<file path="config.mk">
export PLATFORM = ihp-sg13g2
export DESIGN_NAME = aes_share_codec
export DESIGN_NICKNAME = d
export VERILOG_FILES = /design/src/rtl/aes_share_codec_pkg.sv /design/src/rtl/aes_share_codec_rnd_chunk_collector.sv /design/src/rtl/aes_share_codec.sv
export SDC_FILE = /design/constraint.sdc
export NUM_CORES = 2
export LEC_CHECK = 0
export BUFFER_PORTS_ARGS = -buffer_cell sg13g2_buf_2
export CORE_ASPECT_RATIO = 0.9
export CORE_MARGIN = 35
export CORE_UTILIZATION = 30
export CTS_CLUSTER_DIAMETER = 120
export DETAILED_ROUTE_END_ITERATION = 16
export GPL_TIMING_DRIVEN = 1
export PLACE_DENSITY = 0.59
export RECOVER_POWER = 25
export SYNTH_ARGS = -nofsm -noshare
export SYNTH_HDL_FRONTEND = slang
export SYNTH_SLANG_ARGS = --single-unit
</file>
<file path="constraint.sdc">
create_clock -name clk -period 17.3 [get_ports clk]
set_input_delay 0.865 -clock clk [delete_from_list [all_inputs] [get_ports clk]]
set_output_delay 0.865 -clock clk [all_outputs]
set_load 0.01 [all_outputs]
</file>
<file path="src/rtl/aes_share_codec_pkg.sv">
// Shared definitions for the AES share codec: FSM encoding, share indexing, chunk count.
package aes_share_codec_pkg;

  typedef enum logic [2:0] {
    ST_IDLE,
    ST_GATHER,
    ST_ISSUE,
    ST_WAIT,
    ST_OUT
  } state_e;

  // Share j of bit b sits at index b*d+j on the shared buses.
  function automatic int unsigned sh_idx(int unsigned b, int unsigned j, int unsigned d);
    return b * d + j;
  endfunction

  function automatic int unsigned num_chunks(int unsigned d, int unsigned rnd_w);
    return (256 * (d - 1)) / rnd_w;
  endfunction

endpackage

</file>
<file path="src/rtl/aes_share_codec_rnd_chunk_collector.sv">
// Collects PRNG words into the mask register; pulses full when the last chunk is taken.
module rnd_chunk_collector
  import aes_share_codec_pkg::*;
#(
  parameter int unsigned d     = 2,
  parameter int unsigned RND_W = 128
) (
  input  logic                   clk,
  input  logic                   rst,
  input  logic                   en,
  input  logic                   clr,
  input  logic                   rnd_valid,
  output logic                   rnd_ready,
  input  logic [RND_W-1:0]       rnd_in,
  output logic [256*(d-1)-1:0]   mask,
  output logic                   full
);

  localparam int unsigned N  = num_chunks(d, RND_W);
  localparam int unsigned CW = $clog2(N) + 1;
  localparam int unsigned MW = 256 * (d - 1);

  logic [MW-1:0] mask_q, mask_d;
  logic [CW-1:0] cnt_q, cnt_d;

  always_ff @(posedge clk or posedge rst) begin
    if (rst) begin
      mask_q <= '0;
      cnt_q  <= '0;
    end else begin
      mask_q <= mask_d;
      cnt_q  <= cnt_d;
    end
  end

  always_comb begin
    mask_d = mask_q;
    cnt_d  = cnt_q;
    full   = 1'b0;
    if (clr) mask_d = '0;
    if (en && rnd_valid) begin
      for (int unsigned c = 0; c < N; c++) begin
        if (cnt_q == CW'(c)) mask_d[c*RND_W +: RND_W] = rnd_in;
      end
      if (cnt_q == CW'(N - 1)) begin
        cnt_d = '0;
        full  = 1'b1;
      end else begin
        cnt_d = cnt_q + 1'b1;
      end
    end
  end

  always_comb begin
    rnd_ready = en;
    mask      = mask_q;
  end

endmodule

</file>
<file path="src/rtl/aes_share_codec.sv">
// Masking front-end: splits pt/key into d Boolean shares for the core, recombines the ciphertext.
module aes_share_codec
  import aes_share_codec_pkg::*;
#(
  parameter int unsigned d     = 2,
  parameter int unsigned RND_W = 128
) (
  input  logic                 clk,
  input  logic                 rst,
  input  logic                 in_valid,
  output logic                 in_ready,
  input  logic [127:0]         in_pt,
  input  logic [127:0]         in_key,
  input  logic                 rnd_valid,
  output logic                 rnd_ready,
  input  logic [RND_W-1:0]     rnd_in,
  output logic                 core_valid_in,
  input  logic                 core_ready,
  input  logic                 core_cipher_valid,
  output logic [128*d-1:0]     core_sh_pt,
  output logic [128*d-1:0]     core_sh_key,
  input  logic [128*d-1:0]     core_sh_ct,
  output logic                 out_valid,
  input  logic                 out_ready,
  output logic [127:0]         out_ct
);

  localparam int unsigned MW = 256 * (d - 1);

  state_e        state_q, state_d;
  logic [127:0]  pt_q, pt_d, key_q, key_d, ct_q, ct_d;
  logic [MW-1:0] mask;
  logic          full, gather, mask_clr;
  logic          acc_p, acc_k, acc_c;

  rnd_chunk_collector #(.d(d), .RND_W(RND_W)) u_coll (
    .clk       (clk),
    .rst       (rst),
    .en        (gather),
    .clr       (mask_clr),
    .rnd_valid (rnd_valid),
    .rnd_ready (rnd_ready),
    .rnd_in    (rnd_in),
    .mask      (mask),
    .full      (full)
  );

  always_ff @(posedge clk or posedge rst) begin
    if (rst) begin
      state_q <= ST_IDLE;
      pt_q    <= '0;
      key_q   <= '0;
      ct_q    <= '0;
    end else begin
      state_q <= state_d;
      pt_q    <= pt_d;
      key_q   <= key_d;
      ct_q    <= ct_d;
    end
  end

  always_comb begin
    state_d = state_q;
    case (state_q)
      ST_IDLE:   if (in_valid)          state_d = ST_GATHER;
      ST_GATHER: if (full)              state_d = ST_ISSUE;
      ST_ISSUE:  if (core_ready)        state_d = ST_WAIT;
      ST_WAIT:   if (core_cipher_valid) state_d = ST_OUT;
      ST_OUT:    if (out_ready)         state_d = ST_IDLE;
      default:                          state_d = ST_IDLE;
    endcase
  end

  always_comb begin
    in_ready      = (state_q == ST_IDLE);
    gather        = (state_q == ST_GATHER);
    core_valid_in = (state_q == ST_ISSUE);
    out_valid     = (state_q == ST_OUT);
    mask_clr      = (state_q == ST_ISSUE) && core_ready;
    out_ct        = ct_q;
  end

  always_comb begin
    pt_d  = pt_q;
    key_d = key_q;
    ct_d  = ct_q;
    acc_c = 1'b0;
    if (state_q == ST_IDLE && in_valid) begin
      pt_d  = in_pt;
      key_d = in_key;
    end
    if (mask_clr) begin
      pt_d  = '0;
      key_d = '0;
    end
    if (state_q == ST_WAIT && core_cipher_valid) begin
      for (int unsigned b = 0; b < 128; b++) begin
        acc_c = 1'b0;
        for (int unsigned j = 0; j < d; j++) acc_c = acc_c ^ core_sh_ct[sh_idx(b, j, d)];
        ct_d[b] = acc_c;
      end
    end
    if (state_q == ST_OUT && out_ready) ct_d = '0;
  end

  // Share 0 absorbs the data bit XOR all mask shares so the shares recombine to the input.
  always_comb begin
    core_sh_pt  = '0;
    core_sh_key = '0;
    acc_p       = 1'b0;
    acc_k       = 1'b0;
    if (state_q == ST_ISSUE) begin
      for (int unsigned b = 0; b < 128; b++) begin
        acc_p = pt_q[b];
        acc_k = key_q[b];
        for (int unsigned j = 1; j < d; j++) begin
          core_sh_pt[sh_idx(b, j, d)]  = mask[(j-1)*128 + b];
          core_sh_key[sh_idx(b, j, d)] = mask[MW/2 + (j-1)*128 + b];
          acc_p = acc_p ^ mask[(j-1)*128 + b];
          acc_k = acc_k ^ mask[MW/2 + (j-1)*128 + b];
        end
        core_sh_pt[sh_idx(b, 0, d)]  = acc_p;
        core_sh_key[sh_idx(b, 0, d)] = acc_k;
      end
    end
  end

endmodule

</file>
==> results.md <==
- Clk sinks: 645
- First-pass GRT wire length: 348000 um
- Post-CTS sizing: 0
- Fillers: 14000
- Cell Area, Synth: 66600 sq um
- Period minus WS final: 4.23 ns
- DR pass1 iterations: 5
- Vias in the first global route: 36000
- Hold_sp: u_coll.cnt_q[1]
- Cts hold-fix bufs: 0
- Antenna-violating nets left: 0
- Drt drc: 0
- WL/cell: 46.8 um
- Drt first-iter violations: 2714
- Worst R2R Start: state_q[0]
- Area Growth Syn to Fin: 24.5%
- CP startpoint kind: register
- # Max-Cap Violations: 0
- Cell count after synthesis: 4008
- Layout Skew: 0.0101 ns
- CP Max Fanout: 8
- IO Pins: 1291
- Rel. slew slack: 0.775
- Worst Hold Path EP: u_coll.cnt_q[1]
- Nets: 6319
- Vias/cell: 6.39
- Endpoints failing hold: 0
- Final Instance Area: 82900 sq um
- Skew-Pair Late Insertion Delay: 0.36 ns
- WS Path Type: register to output port
- Tapcell Cnt: 0
- WL final: 267000 um
- CP Capture Type: output port
- RSZ-0062 raised after global routing: false
- Leading post-synthesis cells by cell area: dfrbpq_1 (47%), a21oi_1 (7.0%), mux2_1 (7.0%)
- Worst r2r dst: u_coll.mask[178]
- Fmax: 0.236 GHz
- Slowest stage delay, CP: 0.47 ns
- Cell area power density: 86.4 nW/um^2
- R2R cell count: 10
- Avg Inst Size Synth: 16.6 sq um
- Routability Congestion: 0.643
- Detailed-route via count: 36400
- Distinct cells, synth: 25
- Max-fanout violation count: 2
- CTS root buffer: buf_16
- CTS Buffer Depth: 3
- Total grt overflow: 0
- Pin count of the biggest net entering global routing: 17
- CTS Buf Count: 100
- Final worst-path cycle share: 0.244
- Critical path data required time: 16.43 ns
- Initial antenna violation count: 15
- R2R setup slack: 14.41 ns
- HPWL Detailed: 234000 um
- Placed Area: 77900 sq um
- Outcome: complete, but fails checks
- Hold/Removal Path Class: register to register
- Worst slew pin tran: 0.565 ns
- Reg clk slew, reported paths: 0.03 ns
- CP Buf/Inv Count: 12
- Fraction of layout cells with a size suffix above 1: 0.225
- CTS tree: done
- #FFs+latches synth: 645
- Synth top area share: 0.475
- Hold path depth: 1
- Worst EP arrival: 3.36 ns
- Die height: 517 um
- Setup TNS after final layout: 0 ns
- Core Area: 220000 sq um
- Critical path, cell by cell: nor2b_1 > nand2b_1 > buf_1 > buf_1 > buf_1 > buf_1 > buf_1 > buf_1 > buf_1 > buf_1 > buf_1 > buf_1 > buf_1 > nor2_1 > buf_2
- Gr usage total: 0.112
- Sequential fraction of the synthesis area: 0.475
- Peak supply drop: 3.10 mV
- Initial core utilization: 0.303
- Yosys top cell by area: dfrbpq_1
- LEAKAGE: 9020 nW
- DIE WIDTH: 566 um
- Htree depth: 4
- Cell with the biggest individual delay on the critical path: nor2b_1
- Die ar.: 293000 sq um
- Violated checks: max-fanout violations
- Most used cell, CP: buf_1
- Max-slew violation count: 0
- Final setup viols: 0
- Yosys warnings: 1
- Setup bufs post-CTS: 0
- Worst path top cell family by delay: buffers and inverters
- Net Count, Synth: 4655
- Rows: 117
- PortBufs: 1290
final cells by class:
type / count / area (sq um) / area share
sequential: 645 / 31600 / 0.381
multi-input combinational: 2589 / 27700 / 0.334
timing repair buffer: 1945 / 16200 / 0.196
clock buffer: 114 / 5170 / 0.0624
inverter: 391 / 2130 / 0.0257
clock inverter: 5 / 43.5 / 0.000526
antenna: 4 / 21.8 / 0.000263
cells by family after synthesis:
| kind of cell | after synthesis | share of synthesized area |
|---|---|---|
| and+or+nand+nor | 1050 | 0.129 |
| buffers and inverters | 774 | 0.109 |
| muxes | 256 | 0.0698 |
| xor gates and xnor gates | 385 | 0.0840 |
| AOI/OAI and AO/OA | 898 | 0.133 |
| DFF | 645 | 0.475 |
placed cells by master, fill, tap and decap left out, types with 3 or more instances in the layout:
master     instances
dfrbpq_1         645
nand2b_1         130
antennanp          4
xnor2_1          257
a221oi_1         128
inv_1            391
o21ai_1          258
nand2_1            3
and2_1             4
nor2_1           514
a21oi_1          512
buf_2           1160
xor2_1           128
buf_16           114
nand3_1          388
inv_2              3
buf_1            785
nor2b_1            5
mux2_1           256
how the worst max path moves through the flow:
| stage | start | cells after the start | slack (ns) | end |
|---|---|---|---|---|
| finish | state_q[1] | 15 | 13.07 | core_sh_pt[38] |
| global route | state_q[1] | 15 | 12.64 | core_sh_key[74] |
| CTS | state_q[1] | 15 | 12.89 | core_sh_pt[38] |
| detailed placement | state_q[1] | 15 | 13.39 | core_sh_pt[38] |
| global placement | state_q[1] | 15 | 13.55 | core_sh_pt[72] |
| floorplan | rst | 1 | 5.41 | key_q[0] |
sequential cells by signal (all words and copies together), names as in the netlist:
name	count
u_coll.mask	256
key_q	128
out_ct	128
pt_q	128
state_q	3
u_coll.cnt_q	2
layer usage:
metal / wire length (um) / vias to the layer above / track usage
Metal5: 120 / - / 0
Metal4: 10900 / 20 / 0.00322
Metal3: 115000 / 1254 / 0.177
Metal2: 140000 / 17900 / 0.276
Metal1: - / 17200 / -
cells in the mapped netlist (all sizes together):
| cell | instances |
|---|---|
| a21oi | 512 |
| a221oi | 128 |
| and2 | 4 |
| buf | 383 |
| dfrbpq | 645 |
| inv | 391 |
| mux2 | 256 |
| nand2 | 3 |
| nand2b | 130 |
| nand3 | 388 |
| nand3b | 2 |
| nand4 | 1 |
| nor2 | 514 |
| nor2b | 6 |
| o21ai | 258 |
| or2 | 1 |
| or3 | 1 |
| xnor2 | 257 |
| xor2 | 128 |
where the power goes:
| group | internal [W] | switching, W |
|---|---|---|
| logic | 0.000957 | 0.00147 |
| registers | 0.00296 | 0.000316 |
| clock network | 0.000957 | 0.000494 |
through the flow:
step	setup WS, ns	total power (W)	utilization	cells	hold WS (ns)
2_1_floorplan	5.41	0.00488	-	4008	0.274
6_report	13.07	0.00716	0.378	5693	0.304
3_5_place_dp	13.39	0.00572	0.355	5570	0.293
3_3_place_gp	13.55	0.00570	0.355	5570	0.293
5_1_grt	12.64	0.00747	0.377	5691	0.321
4_1_cts	12.89	0.00717	0.379	5689	0.302
Note: power is estimated with default switching activity, not from simulation.
